File: src/rtl/fht_control_param_if.sv
// fht_control_param_if: start/done handshake and address/strobe bus of the FHT sequencer
//   start, abort               host -> sequencer control
//   rdy, done                  idle flag and one-cycle completion pulse
//   stage, st_zero, st_last    current stage and first/last-stage flags
//   sector, second_part_subsec sector index and upper-half-of-sector flag
//   addr_rd_0..3               direct (0,2) and mirrored (1,3) read addresses
//   addr_wr, addr_wr_bias      read addresses delayed by the pipeline latency
//   addr_coef                  twiddle ROM address
//   we_a, we_b                 bank-set write strobes
//   source_data, source_cont   read bank select and host bank ownership
interface fht_control_param_if #(
  parameter int A_BIT = 8,
  parameter int ST_BIT = 4
);
  logic start;
  logic abort;
  logic rdy;
  logic done;
  logic [ST_BIT-1:0] stage;
  logic st_zero;
  logic st_last;
  logic [A_BIT:0] sector;
  logic second_part_subsec;
  logic [A_BIT-1:0] addr_rd_0;
  logic [A_BIT-1:0] addr_rd_1;
  logic [A_BIT-1:0] addr_rd_2;
  logic [A_BIT-1:0] addr_rd_3;
  logic [A_BIT-1:0] addr_wr;
  logic [A_BIT-1:0] addr_wr_bias;
  logic [A_BIT-1:0] addr_coef;
  logic we_a;
  logic we_b;
  logic source_data;
  logic source_cont;
  modport master (
    output start, abort,
    input rdy, done, stage, st_zero, st_last, sector, second_part_subsec,
    input addr_rd_0, addr_rd_1, addr_rd_2, addr_rd_3, addr_wr, addr_wr_bias, addr_coef,
    input we_a, we_b, source_data, source_cont
  );
  modport slave (
    input start, abort,
    output rdy, done, stage, st_zero, st_last, sector, second_part_subsec,
    output addr_rd_0, addr_rd_1, addr_rd_2, addr_rd_3, addr_wr, addr_wr_bias, addr_coef,
    output we_a, we_b, source_data, source_cont
  );
endinterface

File: src/rtl/fht_control_param.sv
// fht_control_param: parametrised stage/address sequencer for the 4-bank radix-2 FHT core
//   iCLK    clock
//   iRESET  asynchronous active-low reset
//   bus     slave side of fht_control_param_if: start/abort in; ready/done, stage flags,
//           read/write/coefficient addresses, bank write strobes and bank selects out
module fht_control_param #(
  parameter int A_BIT = 8,
  parameter int LAT = 6,
  parameter int ST_BIT = 4
) (
  input logic iCLK,
  input logic iRESET,
  fht_control_param_if.slave bus
);
  localparam int S = A_BIT + 2;
  localparam int RD_LEN = 2 ** (A_BIT + 1);
  localparam int T_END = RD_LEN + LAT - 1;
  localparam int T_BIT = $clog2(T_END + 1);
  localparam logic [0:0] IDLE = 1'b0;
  localparam logic [0:0] RUN = 1'b1;
  localparam logic LAT_ODD = 1'(LAT % 2);
  logic [0:0] state;
  logic [ST_BIT-1:0] s;
  logic [ST_BIT-1:0] k;
  logic [ST_BIT-1:0] sh;
  logic [T_BIT-1:0] t;
  logic busy;
  logic rd_ph;
  logic last;
  logic t_end;
  logic strobe;
  logic src_cont;
  logic [A_BIT-1:0] r;
  logic [A_BIT-1:0] mask;
  logic [A_BIT-1:0] off;
  logic [A_BIT-1:0] base;
  logic [A_BIT-1:0] mir;
  logic [A_BIT-1:0] coef;
  logic [A_BIT:0] div;
  logic [A_BIT:0] sector;
  logic half;
  logic [LAT-1:0][A_BIT-1:0] dl_d;
  logic [LAT-1:0][A_BIT-1:0] dl_m;
  // Sector size is 2^(A_BIT-k): stage 0 and stage 1 share the full half-frame sector,
  // every later stage halves it, so the whole address split reduces to a mask and a shift.
  always_comb begin
    busy = state == RUN;
    last = s == ST_BIT'(S - 1);
    t_end = t == T_BIT'(T_END);
    rd_ph = busy && (t < T_BIT'(RD_LEN));
    r = rd_ph ? t[A_BIT:1] : '0;
    k = (s == '0) ? '0 : s - 1'b1;
    sh = ST_BIT'(A_BIT) - k;
    mask = {A_BIT{1'b1}} >> k;
    div = {1'b0, mask} + 1'b1;
    off = r & mask;
    base = r & ~mask;
    mir = (s == '0) ? r : (base | (-off & mask));
    coef = (s == '0) ? '0 : off << k;
    sector = {1'b0, r} >> sh;
    half = rd_ph && ({1'b0, off} >= (div >> 1));
    strobe = busy && (t >= T_BIT'(LAT)) && (t[0] != LAT_ODD);
  end
  always_ff @(posedge iCLK or negedge iRESET)
    if (!iRESET) begin
      state <= IDLE;
      s <= '0;
      t <= '0;
      src_cont <= 1'b1;
      dl_d <= '0;
      dl_m <= '0;
    end else begin
      src_cont <= ~busy;
      if (!busy) begin
        state <= bus.start ? RUN : IDLE;
        s <= '0;
        t <= '0;
      end else if (bus.abort) begin
        state <= IDLE;
        s <= '0;
        t <= '0;
      end else if (t_end) begin
        state <= last ? IDLE : RUN;
        s <= last ? '0 : s + 1'b1;
        t <= '0;
      end else
        t <= t + 1'b1;
      // An abort flushes in-flight write addresses so a restart never sees stale ones.
      if (busy && bus.abort) begin
        dl_d <= '0;
        dl_m <= '0;
      end else begin
        for (int i = LAT - 1; i > 0; i--) begin
          dl_d[i] <= dl_d[i-1];
          dl_m[i] <= dl_m[i-1];
        end
        dl_d[0] <= r;
        dl_m[0] <= mir;
      end
    end
  assign bus.rdy = ~busy;
  assign bus.done = busy && t_end && last;
  assign bus.stage = s;
  assign bus.st_zero = busy && (s == '0);
  assign bus.st_last = busy && last;
  assign bus.sector = sector;
  assign bus.second_part_subsec = half;
  assign bus.addr_rd_0 = r;
  assign bus.addr_rd_2 = r;
  assign bus.addr_rd_1 = mir;
  assign bus.addr_rd_3 = mir;
  assign bus.addr_wr = dl_d[LAT-1];
  assign bus.addr_wr_bias = dl_m[LAT-1];
  assign bus.addr_coef = coef;
  assign bus.we_a = strobe && s[0];
  assign bus.we_b = strobe && !s[0];
  assign bus.source_data = busy && s[0];
  assign bus.source_cont = src_cont;
endmodule
File: src/flat_wrapper.sv
// flat-port wrapper written by rule: the top's interface ports become plain ports
module fht_control_param_flat 
#(
  parameter int A_BIT = 8,
  parameter int LAT = 6,
  parameter int ST_BIT = 4
)
  (iCLK, iRESET, bus_start, bus_abort, bus_rdy, bus_done, bus_stage, bus_st_zero, bus_st_last, bus_sector, bus_second_part_subsec, bus_addr_rd_0, bus_addr_rd_1, bus_addr_rd_2, bus_addr_rd_3, bus_addr_wr, bus_addr_wr_bias, bus_addr_coef, bus_we_a, bus_we_b, bus_source_data, bus_source_cont);
  fht_control_param_if #(.A_BIT(A_BIT), .ST_BIT(ST_BIT)) bus_i ();
  input logic iCLK;
  input logic iRESET;
  input wire logic [$bits(bus_i.start)-1:0] bus_start;
  input wire logic [$bits(bus_i.abort)-1:0] bus_abort;
  output wire logic [$bits(bus_i.rdy)-1:0] bus_rdy;
  output wire logic [$bits(bus_i.done)-1:0] bus_done;
  output wire logic [$bits(bus_i.stage)-1:0] bus_stage;
  output wire logic [$bits(bus_i.st_zero)-1:0] bus_st_zero;
  output wire logic [$bits(bus_i.st_last)-1:0] bus_st_last;
  output wire logic [$bits(bus_i.sector)-1:0] bus_sector;
  output wire logic [$bits(bus_i.second_part_subsec)-1:0] bus_second_part_subsec;
  output wire logic [$bits(bus_i.addr_rd_0)-1:0] bus_addr_rd_0;
  output wire logic [$bits(bus_i.addr_rd_1)-1:0] bus_addr_rd_1;
  output wire logic [$bits(bus_i.addr_rd_2)-1:0] bus_addr_rd_2;
  output wire logic [$bits(bus_i.addr_rd_3)-1:0] bus_addr_rd_3;
  output wire logic [$bits(bus_i.addr_wr)-1:0] bus_addr_wr;
  output wire logic [$bits(bus_i.addr_wr_bias)-1:0] bus_addr_wr_bias;
  output wire logic [$bits(bus_i.addr_coef)-1:0] bus_addr_coef;
  output wire logic [$bits(bus_i.we_a)-1:0] bus_we_a;
  output wire logic [$bits(bus_i.we_b)-1:0] bus_we_b;
  output wire logic [$bits(bus_i.source_data)-1:0] bus_source_data;
  output wire logic [$bits(bus_i.source_cont)-1:0] bus_source_cont;
  assign bus_i.start = bus_start;
  assign bus_i.abort = bus_abort;
  assign bus_rdy = bus_i.rdy;
  assign bus_done = bus_i.done;
  assign bus_stage = bus_i.stage;
  assign bus_st_zero = bus_i.st_zero;
  assign bus_st_last = bus_i.st_last;
  assign bus_sector = bus_i.sector;
  assign bus_second_part_subsec = bus_i.second_part_subsec;
  assign bus_addr_rd_0 = bus_i.addr_rd_0;
  assign bus_addr_rd_1 = bus_i.addr_rd_1;
  assign bus_addr_rd_2 = bus_i.addr_rd_2;
  assign bus_addr_rd_3 = bus_i.addr_rd_3;
  assign bus_addr_wr = bus_i.addr_wr;
  assign bus_addr_wr_bias = bus_i.addr_wr_bias;
  assign bus_addr_coef = bus_i.addr_coef;
  assign bus_we_a = bus_i.we_a;
  assign bus_we_b = bus_i.we_b;
  assign bus_source_data = bus_i.source_data;
  assign bus_source_cont = bus_i.source_cont;
  fht_control_param #(.A_BIT(A_BIT), .LAT(LAT), .ST_BIT(ST_BIT)) u_core (.iCLK(iCLK), .iRESET(iRESET), .bus(bus_i));
endmodule
File: config.mk
export PLATFORM = asap7
export DESIGN_NAME = fht_control_param_flat
export DESIGN_NICKNAME = d
export VERILOG_FILES = /design/src/rtl/fht_control_param_if.sv /design/src/rtl/fht_control_param.sv /design/src/flat_wrapper.sv
export SDC_FILE = /design/constraint.sdc
export NUM_CORES = 1
export LEC_CHECK = 0
export BUFFER_PORTS_ARGS = -buffer_cell BUFx3_ASAP7_75t_R
export CORE_MARGIN = 1.2
export CORE_UTILIZATION = 35
export CORNER = TC
export CTS_BUF_LIST = BUFx2_ASAP7_75t_R BUFx4_ASAP7_75t_R BUFx8_ASAP7_75t_R
export DETAILED_ROUTE_END_ITERATION = 10
export HOLD_SLACK_MARGIN = 15.0
export PLACE_DENSITY_LB_ADDON = 0.08
export SLEW_MARGIN = 5
export SYNTH_ARGS = -nofsm -noshare
export SYNTH_HDL_FRONTEND = slang
export SYNTH_SLANG_ARGS = --single-unit
File: constraint.sdc
# times in ps, capacitances in fF
create_clock -name iCLK -period 280 [get_ports iCLK]
set_input_delay 28 -clock iCLK [delete_from_list [all_inputs] [get_ports iCLK]]
set_output_delay 28 -clock iCLK [all_outputs]
set_load 0.5 [all_outputs]
Word-level counts from Yosys, hierarchy flattened

Cells that the tools add are included.

Bits in registers: 112
Output and inout bits: 78

Equality and inequality tests: 3
Magnitude comparators: 3
Muxes and demuxes: 18
Shifts and indexed selects: 3
Add/subtract/negate cells: 6
Reductions and logical operators: 14
Bitwise gates (word level): 6

Operator list:

| cell                    | count |
|---|---|
| $mux W48                | 2 |
| $mux W10                | 3 |
| $and A8 B8 Y8           | 3 |
| $mux W8                 | 3 |
| $mux W4                 | 5 |
| $logic_and A1 B1 Y1     | 12 |
| $add A10 B1 Y10 const B | 1 |
| $eq A10 B10 Y1 const B  | 1 |
| $ge A10 B3 Y1 const B   | 1 |
| $lt A10 B10 Y1 const B  | 1 |
| $add A8 B1 Y9 const B   | 1 |
| $shr A8 B4 Y9           | 1 |
| $ge A8 B8 Y1            | 1 |
| $neg A8 Y8              | 1 |
| $not A8 Y8              | 1 |
| $or A8 B8 Y8            | 1 |
| $shl A8 B4 Y8           | 1 |
| $shr A8 B4 Y8 const A   | 1 |
| $mux W1                 | 5 |
| $add A4 B1 Y4 const B   | 1 |
| $eq A4 B4 Y1 const B    | 1 |
| $logic_not A4 Y1        | 1 |
| $sub A4 B1 Y4 const B   | 1 |
| $sub A4 B4 Y4 const A   | 1 |
| other kinds (3)         | 3 |

Logic depth before layout (Yosys ltp)

Gate-level depths: netlist of run 1.

Depth in word-level cells: 9
Mapped depth: 8
Depth with buffers taken out: 7

Worst setup path after synthesis of run 1

No wires, ideal clock.

Path type: register to output
Start point: reg u_core.t[9]
End point: out bus_addr_coef[5]
Data arrival time: 277.8 ps
Required time: 252.0 ps
Stages on the path, launching flop included: 8
Setup slack: -25.8 ps
Path through: DFFASRHQNx1 > INVx2 > OR3x1 > INVx2 > OA211x2 > OR3x1 > AO21x1 > OA211x2

Longest elaborated chain between the ends: 6

RTL lines:

| element                  | line                    | RTL |
|---|---|---|
| start: declaration       | fht_control_param.sv:26 | `logic [T_BIT-1:0] t;` |
| start signal: assignment | fht_control_param.sv:87 | `t <= t + 1'b1;` |
| $lt A10 B10 Y1           | fht_control_param.sv:50 | `rd_ph = busy && (t < T_BIT'(RD_LEN));` |
| $logic_and A1 B1 Y1      | fht_control_param.sv:50 |  |
| $mux W8                  | fht_control_param.sv:51 | `r = rd_ph ? t[A_BIT:1] : '0;` |
| net bus_addr_rd_0[5]     | flat_wrapper.sv:21      | `output wire logic [$bits(bus_i.addr_rd_0)-1:0] bus_addr_rd_0;` |
| $and A8 B8 Y8            | fht_control_param.sv:56 | `off = r & mask;` |
| $shl A8 B4 Y8            | fht_control_param.sv:59 | `coef = (s == '0) ? '0 : off << k;` |
| $mux W8                  | fht_control_param.sv:59 |  |
| end: declaration         | flat_wrapper.sv:27      | `output wire logic [$bits(bus_i.addr_coef)-1:0] bus_addr_coef;` |

The timed path passes the listed nets, and every way through them passes these cells.

Worst setup path after layout of run 1

Start point: reg u_core.s[2], in the netlist u_core.bus.stage[2]
End point: out bus_addr_coef[5]

Longest elaborated chain between the ends: 6

RTL lines:

| element                                                  | line                                             | RTL |
|---|---|---|
| start: declaration                                       | fht_control_param.sv:23                          | `logic [ST_BIT-1:0] s;` |
| start signal: assignment                                 | fht_control_param.sv:84                          | `s <= last ? '0 : s + 1'b1;` |
| $sub A4 B1 Y4 / $logic_not A4 Y1 (equally long branches) | fht_control_param.sv:52, fht_control_param.sv:59 |  |
| $mux W4                                                  | fht_control_param.sv:52                          | `k = (s == '0) ? '0 : s - 1'b1;` |
| $shr A8 B4 Y8                                            | fht_control_param.sv:54                          | `mask = {A_BIT{1'b1}} >> k;` |
| $and A8 B8 Y8                                            | fht_control_param.sv:56                          |  |
| $shl A8 B4 Y8                                            | fht_control_param.sv:59                          |  |
| $mux W8 (*)                                              | fht_control_param.sv:59                          |  |

Every way passes the cells marked *; elsewhere a longest branch is shown, timed or not.

==> out/qor.txt, run 1 <==
status -> finished, violations left
failing checks -> negative setup slack
largest net degree at the start of global routing -> 47
post-route setup slack -> -115 ps
Worst-Skew Late Latency -> 69 ps
worst endpoint data arrival time -> 367 ps
WL M4 -> 126 um
Crit. End Element -> output port
RSZ-0062 raised after global routing -> true
RD Place Congestion -> 0.569
dominant cell type by area after synthesis -> DFFASRHQNx1
wire per inst -> 1.84 um
vias in the first global route -> 5341
max-cap violation count -> 0
Critical path origin -> u_core.bus.stage[2]
commonest non-fill, non-tap cell in the layout -> BUFx3
Final min period -> 395 ps
Worst VDD drop -> 2.04 mV
First-pass DRT Iterations -> 4
clock sink count -> 106
Seq/Total Area, Yosys -> 0.523
CP startpoint kind -> register
RR Endpoint -> u_core.dl_m[7]
GR Overflow Total -> 0
Cell Area, Synth -> 76.9 um2
r2r startpoint -> u_core.bus.stage[2]
#FFs+latches synth -> 106
cts bufs inserted -> 9
worst-path fanout max -> 6
Ports -> 82
Final Setup Violations -> 66
Die Ht -> 17.2 um
total track usage -> 0.0705
Starting Density -> 0.358
proportion of layout cells with a drive suffix above 1 -> 0.457
LEAKAGE -> 112 nW
first-pass GRT wire length -> 2720 um
area of the die -> 297 um2
total power -> 0.637 mW
post-synth cell types -> 38
Hold Crit Class -> input pin to asynchronous set/reset pin
Max transition margin -> 0.459
worst hold slack -> 22.3 ps
Clk pin slew, worst setup/hold paths -> 33 ps
Final Hold Vio Count -> 0
fill count -> 1175
Slew @ Worst Pin -> 173 ps
M3 WL -> 913 um
initial DRC count -> 146
crit share post-route -> 1.41
Avg Vias per Cell -> 6.12
Max Clk Rate -> 2.53 GHz
Synth-to-Final Area Change -> 41.1%
Primary FF master, synth -> DFFASRHQNx1
DP HPWL -> 1230 um
DP Cell Count -> 854
Synth top area share -> 0.523
leading post-synthesis cells by cell area -> DFFASRHQNx1, NOR2x1, BUFx2
reg-to-reg slack, setup -> -41 ps
M2 WL -> 630 um
synth warn -> 1
Post-Syn Area per Cell -> 0.149 um2
root buffer cell -> BUFx4
Ant. Diodes -> 0
pwr dens -> 5870 nW/um2
worst r2r path cells -> 9
post-route ant nets -> 0
CP Capture Point -> bus_addr_coef[5]
DRC viols -> 0
CP Class -> register to output port
Core Util, Final -> 0.505
row cnt -> 54
via count -> 5707
Core Region -> 215 um2
Layout Cells excl Fill -> 933
IO Port Bufs -> 80
most frequent cells in the layout -> BUFx3, DFFASRHQNx1, TIEHIx1
TritonCTS clock tree -> built
WP data required -> 252 ps
ys async rst share -> 1.00
max layer used -> M5
Max H-tree Level -> 3
Max Slew Vio Count -> 0
Final Skew -> 5.79 ps
# nets final -> 824
clk buf depth -> 2
Die Width -> 17.2 um
Synth Instances -> 517
routed wire length -> 1720 um
Yosys cell counts, types with 2 or more instances:
| cell | n |
|---|---|
| AND2x2 | 37 |
| AND3x1 | 29 |
| AND4x1 | 10 |
| AND5x1 | 2 |
| AO21x1 | 18 |
| AO221x1 | 3 |
| AO22x1 | 2 |
| AO32x1 | 13 |
| AOI211x1 | 2 |
| AOI21x1 | 3 |
| BUFx2 | 56 |
| BUFx3 | 6 |
| BUFx6f | 3 |
| DFFASRHQNx1 | 106 |
| INVx1 | 39 |
| INVx2 | 5 |
| NAND2x1 | 23 |
| NOR2x1 | 85 |
| OA211x2 | 10 |
| OA21x2 | 13 |
| OAI21x1 | 2 |
| OR2x2 | 7 |
| OR3x1 | 14 |
| OR4x1 | 4 |
| OR5x1 | 2 |
| XNOR2x1 | 2 |
| XNOR2x2 | 7 |
| XOR2x2 | 4 |
cells by family (layout without fill, tap and decap cells):
family          Yosys count  in the layout  synth area share
compound gates           69             69            0.0996
xor+xnor                 13             13            0.0275
buf+inv                 110            312            0.0950
flops                   106            106             0.523
other cells               2            107           0.00114
simple gates            217            218             0.254
registers in the layout, indices dropped and copies added (netlist names):
register	flops
u_core.dl_d	38
u_core.dl_m	37
u_core.t	10
u_core.bus.addr_wr_bias	8
u_core.bus.addr_wr	7
u_core.bus.stage	4
u_core.bus.source_cont	1
u_core.busy	1
worst min path at each step:
stage,startpoint,endpoint,slack [ps]
6_report,iRESET,u_core.bus.addr_wr[5],22
5_1_grt,iRESET,u_core.bus.addr_wr[5],22
4_1_cts,iRESET,u_core.bus.addr_wr[5],23
3_5_place_dp,iRESET,u_core.bus.addr_wr[4],49
3_3_place_gp,iRESET,u_core.bus.addr_wr[4],50
2_1_floorplan,iRESET,u_core.bus.source_cont,1
power by group:
group | internal [mW] | total, mW | switching (mW) | leakage (nW)
Sequential | 0.248 | 0.251 | 0.00288 | 14.9
Clock | 0.0948 | 0.254 | 0.159 | 2.24
Combinational | 0.0528 | 0.132 | 0.0791 | 94.7
Total | 0.396 | 0.637 | 0.241 | 112
per-stage QoR:
| stage | setup WS [ps] | cell area [um2] | setup TNS [ps] |
|---|---|---|---|
| after floorplan | -24.9 | 81.6 | -157 |
| after global placement | -37.0 | 97.0 | -705 |
| after detailed placement | -41.5 | 97.0 | -815 |
| after CTS | -119 | 105 | -3845 |
| after global routing | -121 | 108 | -4363 |
| final | -115 | 108 | -3688 |
metal layers:
layer,track usage,up-vias
M5,0.0204,0
M3,0.153,279
M2,0.150,3223
M4,0.0185,60
M7,0,-
M6,0,0
M1,-,2145
timing repair:
action                     in CTS  in global routing
cloned                          3                  1
setup endpoints to repair      64                108
hold buffers                   11                  0
setup buffers                  33                 24
hold endpoints to repair       54                  0
gates resized for setup        49                 38
pin swaps                      35                 30
worst max-delay path, cell delays in order (launching register included):
cell and delay, ps:
DFFASRHQNx1 65, BUFx6f 25, BUFx4f 22, BUFx6f 18
AND2x4 21, OA211x2 38, OR3x1 30, AO21x1 23
OA211x2 35, BUFx3 19
cell type report:
| type | count | area, um2 | share of cell area |
|---|---|---|---|
| Clock buffer | 11 | 1.27 | 0.0117 |
| Clock inverter | 5 | 0.977 | 0.00901 |
| Inverter | 44 | 2.11 | 0.0195 |
| Multi-Input combinational cell | 300 | 31.4 | 0.289 |
| Sequential cell | 106 | 40.2 | 0.370 |
| Tap cell | 108 | 3.15 | 0.0290 |
| Tie cell | 107 | 4.68 | 0.0431 |
| Timing Repair Buffer | 252 | 24.7 | 0.228 |
(Power assumes the default switching activity.)
==> inputs of run 2 (changes only) <==
==> constraint.sdc (replaced) <==
# times in ps, capacitances in fF
create_clock -name iCLK -period 280 [get_ports iCLK]
set_input_delay 28 -clock iCLK [delete_from_list [all_inputs] [get_ports iCLK]]
set_output_delay 28 -clock iCLK [all_outputs]
set_load 5 [all_outputs]
==> out/qor.txt, run 2 (same netlist as run 1, synthesis figures left out) <==
status -> finished, violations left (unchanged)
failing checks -> negative setup slack (unchanged)
Ports -> 82 (unchanged)
row cnt -> 54 (unchanged)
Slew @ Worst Pin -> 177 ps (was 173 ps)
pwr dens -> 5800 nW/um2 (was 5870 nW/um2)
Max H-tree Level -> 3 (unchanged)
cts bufs inserted -> 9 (unchanged)
IO Port Bufs -> 80 (unchanged)
post-route ant nets -> 0 (unchanged)
WL M4 -> 106 um (was 126 um)
root buffer cell -> BUFx4 (unchanged)
clk buf depth -> 2 (unchanged)
setup_tns -> -4292 ps (was -3688 ps)
largest net degree at the start of global routing -> 43 (was 47)
clock sink count -> 106 (unchanged)
most frequent cells in the layout -> BUFx3, DFFASRHQNx1, TIEHIx1 (unchanged)
Core Util, Final -> 0.516 (was 0.505)
# nets final -> 813 (was 824)
RD Place Congestion -> 0.555 (was 0.569)
Switch Pwr -> 0.266 mW (was 0.241 mW)
Worst-Skew Late Latency -> 70 ps (was 69 ps)
Max Slew Vio Count -> 0 (unchanged)
Avg Vias per Cell -> 6.06 (was 6.12)
Register Area -> 40.2 um2 (unchanged)
Final Hold Vio Count -> 0 (unchanged)
Sw Share -> 0.413 (was 0.379)
worst-path cell with the longest stage delay -> DFFASRHQNx1 (unchanged)
sequential power share -> 0.390 (was 0.394)
GR Overflow Total -> 0 (unchanged)
crit share post-route -> 1.43 (was 1.41)
clock share of power -> 0.401 (was 0.399)
Max transition margin -> 0.446 (was 0.459)
Final Skew -> 7.78 ps (was 5.79 ps)
worst r2r path cells -> 8 (was 9)
Hold Crit Class -> input pin to asynchronous set/reset pin (unchanged)
area of the die -> 297 um2 (unchanged)
LEAKAGE -> 123 nW (was 112 nW)
worst-path fanout max -> 9 (was 6)
max incr delay on CP -> 74 ps (was 65 ps)
finished layout cell area -> 111 um2 (was 108 um2)
commonest non-fill, non-tap cell in the layout -> BUFx3 (unchanged)
via count -> 5587 (was 5707)
DP HPWL -> 1200 um (was 1230 um)
fill count -> 1125 (was 1175)
worst-path cell chain -> BUFx3 > NAND3x1 > AND2x4 > AND3x1 > OR4x1 > OA211x2 > OR2x6 > BUFx6f (was BUFx6f > BUFx4f > BUFx6f > AND2x4 > OA211x2 > OR3x1 > AO21x1 > OA211x2 > BUFx3)
r2r startpoint -> u_core.bus.stage[1] (was u_core.bus.stage[2])
Area after DPL -> 97.2 um2 (was 97.0 um2)
setup slack after placement -> -45.3 ps (was -41.5 ps)
Reg with most FFs -> u_core.dl_d (unchanged)
M3 WL -> 927 um (was 913 um)
max reg flops -> 38 (unchanged)
Final Setup Violations -> 68 (was 66)
Die Width -> 17.2 um (unchanged)
Worst VDD drop -> 2.53 mV (was 2.04 mV)
Die Ht -> 17.2 um (unchanged)
First-pass DRT Iterations -> 4 (unchanged)
CP startpoint kind -> register (unchanged)
RSZ-0062 raised after global routing -> true (unchanged)
DRC viols -> 0 (unchanged)
biggest regs -> u_core.dl_d: 38 flops, u_core.dl_m: 37 flops, u_core.t: 10 flops (unchanged)
Max Clk Rate -> 2.50 GHz (was 2.53 GHz)
max-cap violation count -> 0 (unchanged)
M2 WL -> 629 um (was 630 um)
Synth-to-Final Area Change -> 44.2% (was 41.1%)
Crit. End Element -> output port (unchanged)
Clk pin slew, worst setup/hold paths -> 34 ps (was 33 ps)
internal power -> 0.378 mW (was 0.396 mW)
Comb pwr share -> 0.209 (was 0.207)
Ant. Diodes -> 0 (unchanged)
WP data required -> 252 ps (about the same)
first-pass GRT wire length -> 2710 um (was 2720 um)
post-route setup slack -> -120 ps (was -115 ps)
Core Region -> 215 um2 (unchanged)
Final min period -> 400 ps (was 395 ps)
Starting Density -> 0.358 (unchanged)
CP Class -> register to output port (unchanged)
wire per inst -> 1.85 um (was 1.84 um)
initial DRC count -> 158 (was 146)
reg-to-reg slack, setup -> -48 ps (was -41 ps)
routed wire length -> 1710 um (was 1720 um)
vias in the first global route -> 5232 (was 5341)
total track usage -> 0.0702 (was 0.0705)
RR Endpoint -> u_core.dl_m[7] (unchanged)
TritonCTS clock tree -> built (unchanged)
proportion of layout cells with a drive suffix above 1 -> 0.452 (was 0.457)
worst endpoint data arrival time -> 372 ps (was 367 ps)
footprint of the multi-input gates -> 30.8 um2 (was 31.4 um2)
## run 2: cell types whose count changed in the layout (fill, tap and decap cells not counted), sizes merged
cell / previous run / this run
INV: 47 / 49
AND2: 39 / 38
BUF: 263 / 251
## run 2: per-layer routing
layer | global-route usage | up-vias | share of wire
M1 | - | 2122 | -
M2 | 0.150 | 3140 | 0.37
M3 | 0.157 | 261 | 0.54
M4 | 0.0175 | 64 | 0.062
M5 | 0.0146 | 0 | 0.025
M6 | 0 | 0 | 0
M7 | 0 | - | 0
## run 2: layout make-up
cell class,instances,area share
Clock buffer,9,0.00829
Tie cell,107,0.0422
Tap cell,108,0.0284
Sequential cell,106,0.362
Multi-Input combinational cell,299,0.278
Timing Repair Buffer,242,0.249
Inverter,44,0.0200
Clock inverter,7,0.0114
## run 2: how the worst max path moves through the flow
| stage | from | endpoint | depth (start not counted) |
|---|---|---|---|
| 5_1_grt | u_core.bus.stage[1] | bus_addr_rd_1[5] | 7 |
| 3_5_place_dp | u_core.bus.stage[1] | bus_addr_coef[7] | 8 |
| 3_3_place_gp | u_core.bus.stage[1] | bus_addr_coef[7] | 8 |
| 2_1_floorplan | u_core.busy | bus_addr_rd_3[5] | 7 |
| 6_report | u_core.bus.stage[2] | bus_sector[0] | 8 |
| 4_1_cts | u_core.bus.stage[1] | bus_sector[0] | 7 |
## run 2: through the flow
stage,power (mW),instances,hold WS [ps]
2_1_floorplan,0.344,622,1.33
3_3_place_gp,0.378,853,52.1
3_5_place_dp,0.378,853,52.0
4_1_cts,0.649,907,19.4
5_1_grt,0.672,922,18.5
6_report,0.643,922,20.3
## run 2: power groups by stage
stage	Sequential, mW	Combinational [mW]	Clock, mW
after CTS	0.251	0.134	0.264
after global routing	0.251	0.142	0.279
after global placement	0.260	0.118	0
after detailed placement	0.260	0.118	0
after floorplan	0.261	0.0826	0
final	0.251	0.134	0.258
## run 2: critical path: cells and delay by family (launching register included)
family | cells | cell delay (ps)
and+or+nand+nor | 5 | 138
buffers and inverters | 2 | 45
DFF | 1 | 74
AOI/OAI and AO/OA | 1 | 43
## run 2: timing repair
item                       CTS  global route
gates resized for setup    132            47
hold endpoints to repair    55             0
setup buffers               33            16
pin swaps                   48            29
setup endpoints to repair   64            71
gates cloned                 0             1
hold buffers                11             0
